`config.mk`:
```
export PLATFORM = ihp-sg13g2
export DESIGN_NAME = bus_generator_arbiter
export DESIGN_NICKNAME = d
export VERILOG_FILES = /design/src/rtl/bus_generator_arbiter.sv
export SDC_FILE = /design/constraint.sdc
export NUM_CORES = 1
export LEC_CHECK = 0
export BUFFER_PORTS_ARGS = -buffer_cell sg13g2_buf_2
export CORE_MARGIN = 17
export CORE_UTILIZATION = 49
export DETAILED_ROUTE_END_ITERATION = 8
export PLACE_DENSITY = 0.82
export SETUP_SLACK_MARGIN = 0.1
export SLEW_MARGIN = 25
export SYNTH_ARGS = -nofsm -noshare
export SYNTH_HDL_FRONTEND = slang
export SYNTH_SLANG_ARGS = --single-unit
```
`constraint.sdc`:
```
create_clock -name clk -period 1.3 [get_ports clk]
set_input_delay 0.195 -clock clk [delete_from_list [all_inputs] [get_ports clk]]
set_output_delay 0.195 -clock clk [all_outputs]
set_load 0.02 [all_outputs]
```
`src/rtl/bus_generator_arbiter.sv`:
```
// rtl/bus_generator_arbiter.sv - shared-bus generator/arbiter, one round-robin FSM per lane
// Each lane pops one packet from a device and routes it by its top address byte.
module bus_generator_arbiter #(
  parameter int          bits      = 1,
  parameter int          drvrs     = 4,
  parameter int          pckg_sz   = 16,
  parameter logic [7:0]  broadcast = 8'hFF
) (
  input  logic                                     clk,
  input  logic                                     reset,
  input  logic [bits-1:0][drvrs-1:0]               pndng,
  output logic [bits-1:0][drvrs-1:0]               pop,
  input  logic [bits-1:0][drvrs-1:0][pckg_sz-1:0]  D_pop,
  output logic [bits-1:0][drvrs-1:0]               push,
  output logic [bits-1:0][drvrs-1:0][pckg_sz-1:0]  D_push
);

  localparam int PW = (drvrs > 1) ? $clog2(drvrs) : 1;

  typedef enum logic {
    ST_IDLE  = 1'b0,
    ST_ROUTE = 1'b1
  } state_t;

  for (genvar b = 0; b < bits; b++) begin : g_lane
    state_t             r_state;
    state_t             w_state_nxt;
    logic [PW-1:0]      r_last;
    logic [PW-1:0]      w_last_nxt;
    logic [PW-1:0]      w_src;
    logic               w_found;
    int                 w_idx;
    logic [pckg_sz-1:0] r_pkt;
    logic [pckg_sz-1:0] w_pkt_nxt;
    logic [pckg_sz-1:0] r_dpush;
    logic [pckg_sz-1:0] w_dpush_nxt;
    logic [drvrs-1:0]   r_pop;
    logic [drvrs-1:0]   w_pop_nxt;
    logic [drvrs-1:0]   r_push;
    logic [drvrs-1:0]   w_push_nxt;
    logic [7:0]         w_dest;

    assign w_dest = r_pkt[pckg_sz-1 -: 8];

    // Round-robin search starting one past the last grant, wrapping at drvrs.
    always_comb begin
      w_idx   = 0;
      w_found = 1'b0;
      w_src   = '0;
      for (int i = 1; i <= drvrs; i++) begin
        w_idx = int'(r_last) + i;
        if (w_idx >= drvrs) begin
          w_idx = w_idx - drvrs;
        end
        if (!w_found && pndng[b][w_idx]) begin
          w_found = 1'b1;
          w_src   = PW'(w_idx);
        end
      end
    end

    always_comb begin
      w_state_nxt = r_state;
      w_last_nxt  = r_last;
      w_pkt_nxt   = r_pkt;
      w_dpush_nxt = r_dpush;
      w_pop_nxt   = '0;
      w_push_nxt  = '0;
      case (r_state)
        ST_IDLE: begin
          if (w_found) begin
            w_pop_nxt[w_src] = 1'b1;
            w_pkt_nxt        = D_pop[b][w_src];
            w_last_nxt       = w_src;
            w_state_nxt      = ST_ROUTE;
          end
        end
        ST_ROUTE: begin
          // r_last still holds the sender of the packet in flight.
          w_dpush_nxt = r_pkt;
          if (w_dest == broadcast) begin
            w_push_nxt         = '1;
            w_push_nxt[r_last] = 1'b0;
          end else if (int'(w_dest) < drvrs) begin
            w_push_nxt[int'(w_dest)] = 1'b1;
          end
          w_state_nxt = ST_IDLE;
        end
        default: begin
          w_state_nxt = ST_IDLE;
        end
      endcase
    end

    always_ff @(posedge clk or posedge reset) begin
      if (reset) begin
        r_state <= ST_IDLE;
        r_last  <= '0;
        r_pkt   <= '0;
        r_dpush <= '0;
        r_pop   <= '0;
        r_push  <= '0;
      end else begin
        r_state <= w_state_nxt;
        r_last  <= w_last_nxt;
        r_pkt   <= w_pkt_nxt;
        r_dpush <= w_dpush_nxt;
        r_pop   <= w_pop_nxt;
        r_push  <= w_push_nxt;
      end
    end

    assign pop[b]  = r_pop;
    assign push[b] = r_push;
    for (genvar j = 0; j < drvrs; j++) begin : g_dout
      assign D_push[b][j] = r_dpush;
    end
  end

endmodule

```
==> flow_metrics.py, run 1 <==
metrics = {
    "run_status": {
        "status": "completed",
    },
    "clock_network": {
        "clk_path_buf_depth": 2,
        "clkTransAtPathRegs_ns": 0.05,
        "cts_hold_buf": 0,
        "clk_latency_ns": 0.23,
        "cts-root-buf": "buf_4",
        "cts_buffers": 9,
        "htree_levels": 3,
        "cts_tree": "done",
        "clock_sinks": 43,
    },
    "timing": {
        "rsz0062_at_grt": "false",
        "max_freq_mhz": 871,
        "hold_viol": 0,
        "setup_violations": 0,
        "post-route-period-util": 0.883,
        "drv_fanout": 0,
        "final_max_slew_viol_count": 0,
        "tns_ns": 0,
        "timing.slew.headroom": 0.871,
        "fin_ws_ns": 0.152,
        "skew_ns": 0.00732,
        "worst_slew_pin_slew_ns": 0.322,
        "finalCriticalPeriod_ns": 1.15,
    },
    "route": {
        "wirelength_um": 11900,
        "drt-initial-drc-count": 174,
        "vias": 2603,
        "drc": 0,
        "routedWlPerCell_um": 24.6,
        "firstDrtPassIters": 4,
        "viasPerCell": 5.38,
        "ant_nets": 0,
    },
    "synth": {
        "ys_ff_latch": 43,
        "mappedNetlistNets": 418,
        "synth_top_area_frac": 0.421,
        "yosysUniqueCellTypes": 26,
        "syn_area_per_cell_um2": 14.4,
        "syn_inst": 348,
        "yosysTopAreaCell": "dfrbpq_1",
        "ys_warn_count": 1,
        "synth.area.top_cells": "dfrbpq_1 42%, mux2_1 12%, o21ai_1 7.4%, buf_1 7.1%, inv_1 6.6%",
        "syn_area_um2": 5000,
        "yosysSeqAreaShare": 0.421,
    },
    "global_routing": {
        "grt_max_degree": 9,
        "grt_pass1_vias": 2638,
        "antenna_found_initial": 0,
        "track_usage": 0.0860,
        "grt_overflow": 0,
        "grt_pass1_wl_um": 17500,
    },
    "setup_path": {
        "cp_max_fo": 8,
        "critical_path_required_ns": 1.39,
        "startpoint_type": "register",
        "crit_arrival_ns": 1.24,
        "cp-end-kind": "register",
        "path_class": "register to register",
    },
    "place": {
        "gp_congestion": 0.558,
        "dp_slack_ns": 0.0520,
        "dpl.hpwl_um": 9600,
        "placed_cells": 461,
        "io_buffers": 141,
        "place_area_um2": 6020,
    },
    "power_and_ir_drop": {
        "p_leak_uw": 0.262,
        "max-vdd-ir-drop_mv": 6.86,
        "power_density_nw_per_um2": 1010,
    },
    "cells_and_area": {
        "fin_cells": 484,
        "utilization": 0.637,
        "syn_to_final_growth_pct": 25.5,
        "n_antenna_cell": 0,
        "final_area_um2": 6280,
        "final_nets": 551,
        "layout-drive-gt1-share": 0.355,
        "fill_cells": 534,
    },
    "floorplan": {
        "start_util": 0.507,
        "placeableCoreArea_um2": 9860,
        "die_height_um": 135,
        "io_pins": 142,
        "die_x_um": 135,
        "num_rows": 26,
        "tapCellCount": 0,
        "dieArea_um2": 18200,
    },
    "hold_path": {
        "min-delay-path-class": "primary input to register",
    },
    "flow_run": {
        "max_cap_violations": 0,
    },
}
## synthesized netlist by cell type
cell type	number
nor2b_1	3
nor3_1	20
or2_1	1
nor2_1	7
inv_1	61
mux2_1	32
a221oi_1	5
nand2b_2	1
and2_1	4
buf_2	4
or4_1	2
nand2_1	18
buf_16	1
buf_8	2
buf_1	49
nand2b_1	25
nand4_1	1
a21oi_1	4
nand3_1	2
dfrbpq_1	43
nand3b_1	1
buf_4	5
a22oi_1	2
o21ai_1	41
nand2_2	1
a21o_1	13
## cells in the final DEF, fill, tap and decap left out, types with 2 or more instances in the layout
| master | count |
|---|---|
| buf_2 | 151 |
| inv_1 | 64 |
| o21ai_1 | 41 |
| dfrbpq_1 | 41 |
| mux2_1 | 32 |
| buf_1 | 27 |
| nand2b_1 | 25 |
| nor3_1 | 20 |
| nand2_1 | 18 |
| a21o_1 | 13 |
| buf_4 | 11 |
| nor2_1 | 7 |
| a221oi_1 | 5 |
| a21oi_1 | 4 |
| and2_1 | 4 |
| buf_8 | 3 |
| inv_2 | 2 |
| or4_1 | 2 |
| nand3_1 | 2 |
| nor2b_1 | 2 |
| a22oi_1 | 2 |
| dfrbpq_2 | 2 |
## worst max-delay path: stages, from the launching register on
cell and delay (ns):
dfrbpq_2 0.21, nand2b_1 0.09, o21ai_1 0.05, a221oi_1 0.18, buf_4 0.20, mux2_1 0.19, o21ai_1 0.10
## stage by stage
step / hold WS [ns] / total power [uW]
final: 0.224 / 6350
after floorplan: 0.297 / 4890
after detailed placement: 0.308 / 5730
after global routing: 0.218 / 6690
after CTS: 0.212 / 6310
after global placement: 0.301 / 5640
## power breakdown
part           internal (uW)  total (uW)  switching [uW]
clock network            266         564             298
registers               2530        2870             340
logic                   1340        2920            1580
## worst paths after layout
check / slack (ns) / start / end / depth (start not counted)
max in group asynchronous: 0.59 / reset / g_lane[0].r_dpush[13]$_DFFE_PP0P_ / 4
worst max-delay path: 0.15 / g_lane[0].r_last[0]$_DFFE_PP0P_ / g_lane[0].r_pkt[15]$_DFFE_PP0P_ / 6
worst max register to register: 0.15 / g_lane[0].r_last[0]$_DFFE_PP0P_ / g_lane[0].r_pkt[15]$_DFFE_PP0P_ / 6
worst min-delay path: 0.22 / D_pop[14] / g_lane[0].r_pkt[14]$_DFFE_PP0P_ / 4
min in group asynchronous: 0.33 / reset / g_lane[0].r_dpush[0]$_DFFE_PP0P_ / 2
worst min register to register: 0.32 / g_lane[0].r_pkt[2]$_DFFE_PP0P_ / g_lane[0].r_dpush[2]$_DFFE_PP0P_ / 1
## logic make-up after synthesis
logic type | synth area share
simple gates | 0.152
flops | 0.421
mux | 0.116
buf+inv | 0.178
compound gates | 0.133
## per-layer routing
layer / up-vias / routed length [um] / global-route usage
Metal3: 62 / 5260 / 0.138
Metal2: 1162 / 6330 / 0.213
Metal4: 0 / 306 / 0.00155
Metal5: - / 0 / 0
Metal1: 1379 / - / -
## sequential cells by signal (all words and copies together) (netlist names)
register	flops
g_lane.r_last	2
pop	4
g_lane.r_state	1
g_lane.r_pkt	16
g_lane.r_dpush	16
push	4
## what timing repair did
item / 4_1_cts / 5_1_grt
resized for setup: 1 / 12
setup endpoints to repair: 7 / 16
cloned: 0 / 0
pin swaps: 1 / 5
setup buffers: 1 / 8
## area by class of cell
class / instances / area, um^2 / share of cell area
clock inverters: 5 / 27.2 / 0.00433
inverters: 61 / 336 / 0.0535
repair buffers: 183 / 1670 / 0.265
flip-flops and latches: 43 / 2110 / 0.336
clock buffers: 9 / 131 / 0.0208
multi-input cells: 183 / 2010 / 0.320
No activity file was read; power rests on OpenSTA's default activity.
==> run 2: changes to the inputs <==
Settings changed: ABC_AREA set to 1, PLACE_DENSITY 0.82 to 0.83.
==> run 2 against run 1 <==
  * The flow now finishes with violations (setup timing)
  * Flip-flop and latch count is the same
  * Cell area grew 6.0%
  * Die area shrank 1.6%
  * First-iteration DRC count grew 14%
  * Largest cell class is now multi-input combinational cells
==> flow_metrics.py, run 2 <==
metrics = {
    "floorplan": {
        "num_rows": 25,
        "die_height_um": 134,
        "placeableCoreArea_um2": 9390,
        "dieArea_um2": 17900,
        "start_util": 0.521,
        "io_pins": 142,
        "die_x_um": 134,
        "tapCellCount": 0,
    },
    "timing": {
        "timing.slew.headroom": 0.914,
        "fin_hold_ws_ns": 0.232,
        "drv_fanout": 0,
        "skew_ns": 0.00771,
        "hold_viol": 0,
        "finalCriticalPeriod_ns": 1.46,
        "worst_slew_pin_slew_ns": 0.216,
        "final_max_slew_viol_count": 0,
        "tns_ns": -2.20,
        "fin_ws_ns": -0.165,
        "post-route-period-util": 1.13,
        "rsz0062_at_grt": "true",
        "setup_violations": 18,
        "max_freq_mhz": 683,
    },
    "clock_network": {
        "clock_sinks": 43,
        "clkTransAtPathRegs_ns": 0.05,
        "cts_tree": "done",
        "htree_levels": 3,
        "clk_latency_ns": 0.23,
        "clk_path_buf_depth": 2,
        "cts_buffers": 9,
        "cts-root-buf": "buf_4",
    },
    "synth": {
        "syn_area_um2": 4900,
        "synth.area.top_cells": "dfrbpq_1 43%, nand3_1 10%, buf_1 7.9%, nand2_1 7.7%, nor2_1 6.1%",
        "ys_ff_latch": 43,
        "syn_area_per_cell_um2": 13.4,
        "yosysTopAreaCell": "dfrbpq_1",
        "yosysSeqAreaShare": 0.430,
        "synth.top_cells.by_count": "56 x nand3_1, 53 x buf_1, 52 x nand2_1",
        "synth.most_common_cell": "nand3_1",
        "mappedNetlistNets": 434,
        "synthFlopType": "dfrbpq_1",
        "yosysUniqueCellTypes": 24,
        "synth_top_area_frac": 0.430,
        "ys_warn_count": 1,
        "syn_inst": 364,
    },
    "setup_path": {
        "crit_arrival_ns": 1.57,
        "worstPathCellList": "buf_8 -> xor2_1 -> nand2_2 -> inv_2 -> o21ai_1 -> nand3_1 -> buf_1 -> nor2_2 -> buf_4 -> nand2_1 -> nand3_1 -> nor2b_1 -> nor2b_1",
        "critPathSlowestCell": "dfrbpq_2",
        "rr_endpoint": "g_lane[0].r_pkt[12]$_DFFE_PP0P_",
        "ff2ff_path_depth": 13,
        "critPathCapture": "g_lane[0].r_pkt[12]$_DFFE_PP0P_",
        "ff2ff_setup_slack_ns": -0.16,
        "cp_max_fo": 7,
        "worst_r2r_startpoint": "g_lane[0].r_last[0]$_DFFE_PP0P_",
        "path_class": "register to register",
        "startpoint": "g_lane[0].r_last[0]$_DFFE_PP0P_",
        "cpPeakStageDelay_ns": 0.23,
        "cp-end-kind": "register",
        "startpoint_type": "register",
        "critical_path_required_ns": 1.41,
    },
    "cells_and_area": {
        "n_antenna_cell": 0,
        "layout-drive-gt1-share": 0.405,
        "final_cell_mix": "151 x buf_2, 56 x nand3_1, 48 x buf_1",
        "reg_top3": "g_lane.r_dpush (16), g_lane.r_pkt (16)",
        "final_common_cell": "buf_2",
        "fin_cells": 529,
        "final_nets": 594,
        "syn_to_final_growth_pct": 36.0,
    },
    "place": {
        "io_buffers": 141,
        "dp_slack_ns": -0.147,
        "dpl.hpwl_um": 10300,
        "gp_congestion": 0.483,
        "placed_cells": 498,
    },
    "flow_run": {
        "max_cap_violations": 0,
    },
    "run_status": {
        "status": "finished, violations left",
        "violations": "setup timing",
    },
    "global_routing": {
        "track_usage": 0.0935,
        "antenna_found_initial": 0,
        "grt_pass1_wl_um": 18700,
        "grt_overflow": 0,
        "grt_max_degree": 9,
        "grt_pass1_vias": 2756,
    },
    "route": {
        "wirelength_um": 12800,
        "vias": 2834,
        "firstDrtPassIters": 4,
        "wl_metal2_um": 7000,
        "wl_metal3_um": 5390,
        "ant_nets": 0,
        "viasPerCell": 5.36,
        "drc": 0,
        "dr_wl_metal4_um": 446,
        "drt-initial-drc-count": 198,
        "routedWlPerCell_um": 24.3,
    },
    "hold_path": {
        "min-delay-path-class": "primary input to register",
    },
}
[run 2: cell count changes after synthesis, sizes merged, moves of 15 or more]
cell / delta
nor2b: +29
mux2: -22
inv: -42
nand3: +54
o21ai: -34
a21oi: +16
nor2: +36
nand2: +38
nor3: -15
nand2b: -25
[run 2: critical path, delay by kind of cell, from the launching register on]
kind / cells / cell delay [ns]
flip-flops: 1 / 0.23
AO/OA/AOI/OAI: 1 / 0.13
AND/OR/NAND/NOR: 7 / 0.49
buffers and inverters: 4 / 0.36
XOR/XNOR: 1 / 0.11
[run 2: timing repair]
item	4_1_cts	5_1_grt
hold buffers	0	0
setup buffers	9	6
gates resized for setup	19	14
pin swaps	10	11
setup endpoints to repair	22	23
[run 2: cell families (layout without fill, tap and decap cells)]
kind of cell           count (synthesis)  in the layout  synth area share
AO/OA/AOI/OAI                         27             27            0.0545
XOR/XNOR                               2              2           0.00593
buffers and inverters                 84            249             0.134
flip-flops                            43             43             0.430
multiplexers                          10             10            0.0371
AND/OR/NAND/NOR                      198            198             0.338
[run 2: final cells by class]
cell class | count | area (um^2)
Clock buffer | 11 | 145
Clock inverter | 5 | 27.2
Fill cell | 444 | 2730
Inverter | 19 | 114
Multi-Input combinational cell | 237 | 2210
Sequential cell | 43 | 2110
Timing Repair Buffer | 214 | 2050
[run 2: worst min path at each step]
stage / startpoint / end / slack, ns / cells past startpoint
3_3_place_gp: g_lane[0].r_pkt[6]$_DFFE_PP0P_ / g_lane[0].r_dpush[6]$_DFFE_PP0P_ / 0.28 / 2
5_1_grt: D_pop[10] / g_lane[0].r_pkt[10]$_DFFE_PP0P_ / 0.22 / 4
6_report: D_pop[11] / g_lane[0].r_pkt[11]$_DFFE_PP0P_ / 0.23 / 5
4_1_cts: D_pop[11] / g_lane[0].r_pkt[11]$_DFFE_PP0P_ / 0.23 / 5
2_1_floorplan: g_lane[0].r_pkt[0]$_DFFE_PP0P_ / g_lane[0].r_dpush[0]$_DFFE_PP0P_ / 0.27 / 2
3_5_place_dp: g_lane[0].r_pkt[0]$_DFFE_PP0P_ / g_lane[0].r_dpush[0]$_DFFE_PP0P_ / 0.29 / 2
[run 2: metal layers]
metal / part of all wire / global-route usage / up-vias
Metal5: 0 / 0 / -
Metal4: 0.035 / 0.00262 / 0
Metal3: 0.42 / 0.143 / 78
Metal2: 0.55 / 0.240 / 1265
Metal1: - / - / 1491
[run 2: through the flow]
| step | cell area [um^2] | utilization |
|---|---|---|
| finish | 6660 | 0.709 |
| global route | 6660 | 0.709 |
| CTS | 6530 | 0.696 |
| detailed placement | 6210 | 0.662 |
| global placement | 6210 | 0.662 |
| floorplan | 4910 | - |
Power of run 2 is left out: the tool's default activity adds up to more than one toggle a clock period on the data nets, which glitch-free logic cannot reach.
==> run 3: changes to the inputs <==
==> constraint.sdc (replaced) <==
create_clock -name clk -period 1.3 [get_ports clk]
set_input_delay 0.13 -clock clk [delete_from_list [all_inputs] [get_ports clk]]
set_output_delay 0.13 -clock clk [all_outputs]
set_load 0.02 [all_outputs]
==> run 3 against run 2 <==
  * The flow still finishes with violations (setup timing)
  * Maximum frequency increased by 0.41%
  * Register-to-register slack about the same
  * Global-route usage decreased by 0.21 points
  * Critical path depth unchanged
  * Flip-flop and latch count unchanged
  * Cell area increased by 0.38%
  * Sequential share of layout area decreased by 0.12 points
  * Die area unchanged
  * Critical endpoint is now g_lane[0].r_pkt[6]$_DFFE_PP0P_
==> flow_metrics.py, run 3 (synthesis gave the netlist of run 2 again) <==
metrics = {
    "cells_and_area": {
        "fill_cells": 448,
        "final_common_cell": "buf_2",
        "syn_to_final_growth_pct": 36.5,
        "final_nets": 586,
        "reg_top3": "g_lane.r_dpush (16), g_lane.r_pkt (16)",
        "multiInputGateArea_um2": 2270,
        "n_antenna_cell": 0,
        "regArea_um2": 2110,
        "final_cell_mix": "152 x buf_2, 56 x nand3_1, 42 x dfrbpq_1",
        "layout-drive-gt1-share": 0.443,
        "final_area_um2": 6680,
    },
    "global_routing": {
        "antenna_found_initial": 0,
        "track_usage": 0.0914,
        "grt_pass1_wl_um": 18500,
        "grt_max_degree": 9,
        "grt_pass1_vias": 2703,
        "grt_overflow": 0,
    },
    "place": {
        "gp_congestion": 0.484,
        "place_area_um2": 6190,
        "dpl.hpwl_um": 10400,
        "io_buffers": 141,
    },
    "timing": {
        "fin_ws_ns": -0.159,
        "worst_slew_pin_slew_ns": 0.244,
        "drv_fanout": 0,
        "max_freq_mhz": 685,
        "final_max_slew_viol_count": 0,
        "finalCriticalPeriod_ns": 1.46,
        "fin_hold_ws_ns": 0.179,
        "skew_ns": 0.00678,
        "rsz0062_at_grt": "true",
        "timing.slew.headroom": 0.903,
        "post-route-period-util": 1.12,
        "setup_violations": 17,
        "hold_viol": 0,
    },
    "route": {
        "routedWlPerCell_um": 24.4,
        "wirelength_um": 12700,
        "ant_nets": 0,
        "drt-initial-drc-count": 155,
        "viasPerCell": 5.45,
        "wl_metal2_um": 6920,
        "firstDrtPassIters": 4,
        "dr_wl_metal4_um": 467,
        "vias": 2842,
        "drc": 0,
        "wl_metal3_um": 5320,
    },
    "clock_network": {
        "clock_sinks": 43,
        "clk_path_buf_depth": 2,
        "cts-root-buf": "buf_4",
        "clk_latency_ns": 0.23,
        "clkTransAtPathRegs_ns": 0.04,
        "htree_levels": 3,
        "cts_tree": "done",
        "cts_buffers": 9,
    },
    "setup_path": {
        "path_class": "register to register",
        "cp-end-kind": "register",
        "critPathSlowestCell": "dfrbpq_2",
        "critical_path_required_ns": 1.40,
        "worst_r2r_startpoint": "g_lane[0].r_last[0]$_DFFE_PP0P_",
        "cpPeakStageDelay_ns": 0.25,
        "worstPathCellList": "buf_8 -> xor2_1 -> buf_1 -> nor2_2 -> nand3_1 -> nand3_1 -> buf_1 -> nor2_2 -> buf_8 -> nand2_2 -> nand3_1 -> nor2b_1 -> nor2b_1",
        "startpoint": "g_lane[0].r_last[0]$_DFFE_PP0P_",
        "cp_max_fo": 8,
        "cpMostUsedCell": "nand3_1",
        "startpoint_type": "register",
        "crit_arrival_ns": 1.56,
    },
    "hold_path": {
        "min_from": "D_pop[3]",
        "min-delay-path-class": "primary input to register",
    },
    "run_status": {
        "status": "finished, violations left",
        "violations": "setup timing",
    },
    "floorplan": {
        "dieArea_um2": 17900,
        "placeableCoreArea_um2": 9390,
        "tapCellCount": 0,
        "num_rows": 25,
        "start_util": 0.521,
        "die_height_um": 134,
        "io_pins": 142,
        "die_x_um": 134,
    },
    "flow_run": {
        "max_cap_violations": 0,
    },
}
-- run 3: cell count changes in the layout (fill, tap and decap cells not counted), sizes merged --
cell	change
buf	-8
-- run 3: critical path, delay by kind of cell (launching register included) --
family        cells  cell delay, ns
simple gates      8            0.50
xor+xnor          1            0.13
buf+inv           4            0.44
flops             1            0.25
-- run 3: metal layers --
layer   part of all wire  vias to the layer above  track usage
Metal2              0.54                     1278        0.238
Metal1                 -                     1477            -
Metal4             0.037                        0      0.00210
Metal5                 0                        -            0
Metal3              0.42                       87        0.138
-- run 3: per-stage QoR --
stage,setup WS (ns),setup TNS [ns],instances,utilization
after CTS,-0.141,-1.90,516,0.699
after global placement,-0.0706,-0.911,495,0.659
after global routing,-0.271,-4.22,521,0.712
after floorplan,0.0342,0,364,-
after detailed placement,-0.133,-1.76,495,0.659
final,-0.159,-2.29,521,0.712
-- run 3: area by class of cell --
class                   instances  area share
flip-flops and latches         43       0.316
clock inverters                 5     0.00407
inverters                      19      0.0171
clock buffers                  11      0.0217
repair buffers                206       0.301
multi-input cells             237       0.340
-- run 3: timing repair --
item | 4_1_cts | 5_1_grt
gates resized for setup | 30 | 22
hold buffers | 0 | 0
endpoints found under the setup margin | 23 | 22
setup buffers | 5 | 5
pin swaps | 7 | 12
-- run 3: worst paths after layout --
| check | to | slack, ns | depth (start not counted) |
|---|---|---|---|
| max | g_lane[0].r_pkt[6]$_DFFE_PP0P_ | -0.16 | 13 |
| min | g_lane[0].r_pkt[3]$_DFFE_PP0P_ | 0.18 | 5 |
| max reg2reg | g_lane[0].r_pkt[6]$_DFFE_PP0P_ | -0.16 | 13 |
| min reg2reg | g_lane[0].r_dpush[3]$_DFFE_PP0P_ | 0.30 | 2 |
| max in group asynchronous | g_lane[0].r_pkt[15]$_DFFE_PP0P_ | 0.66 | 4 |
| min in group asynchronous | g_lane[0].r_dpush[6]$_DFFE_PP0P_ | 0.25 | 2 |
Power of run 3 is left out for the same reason.
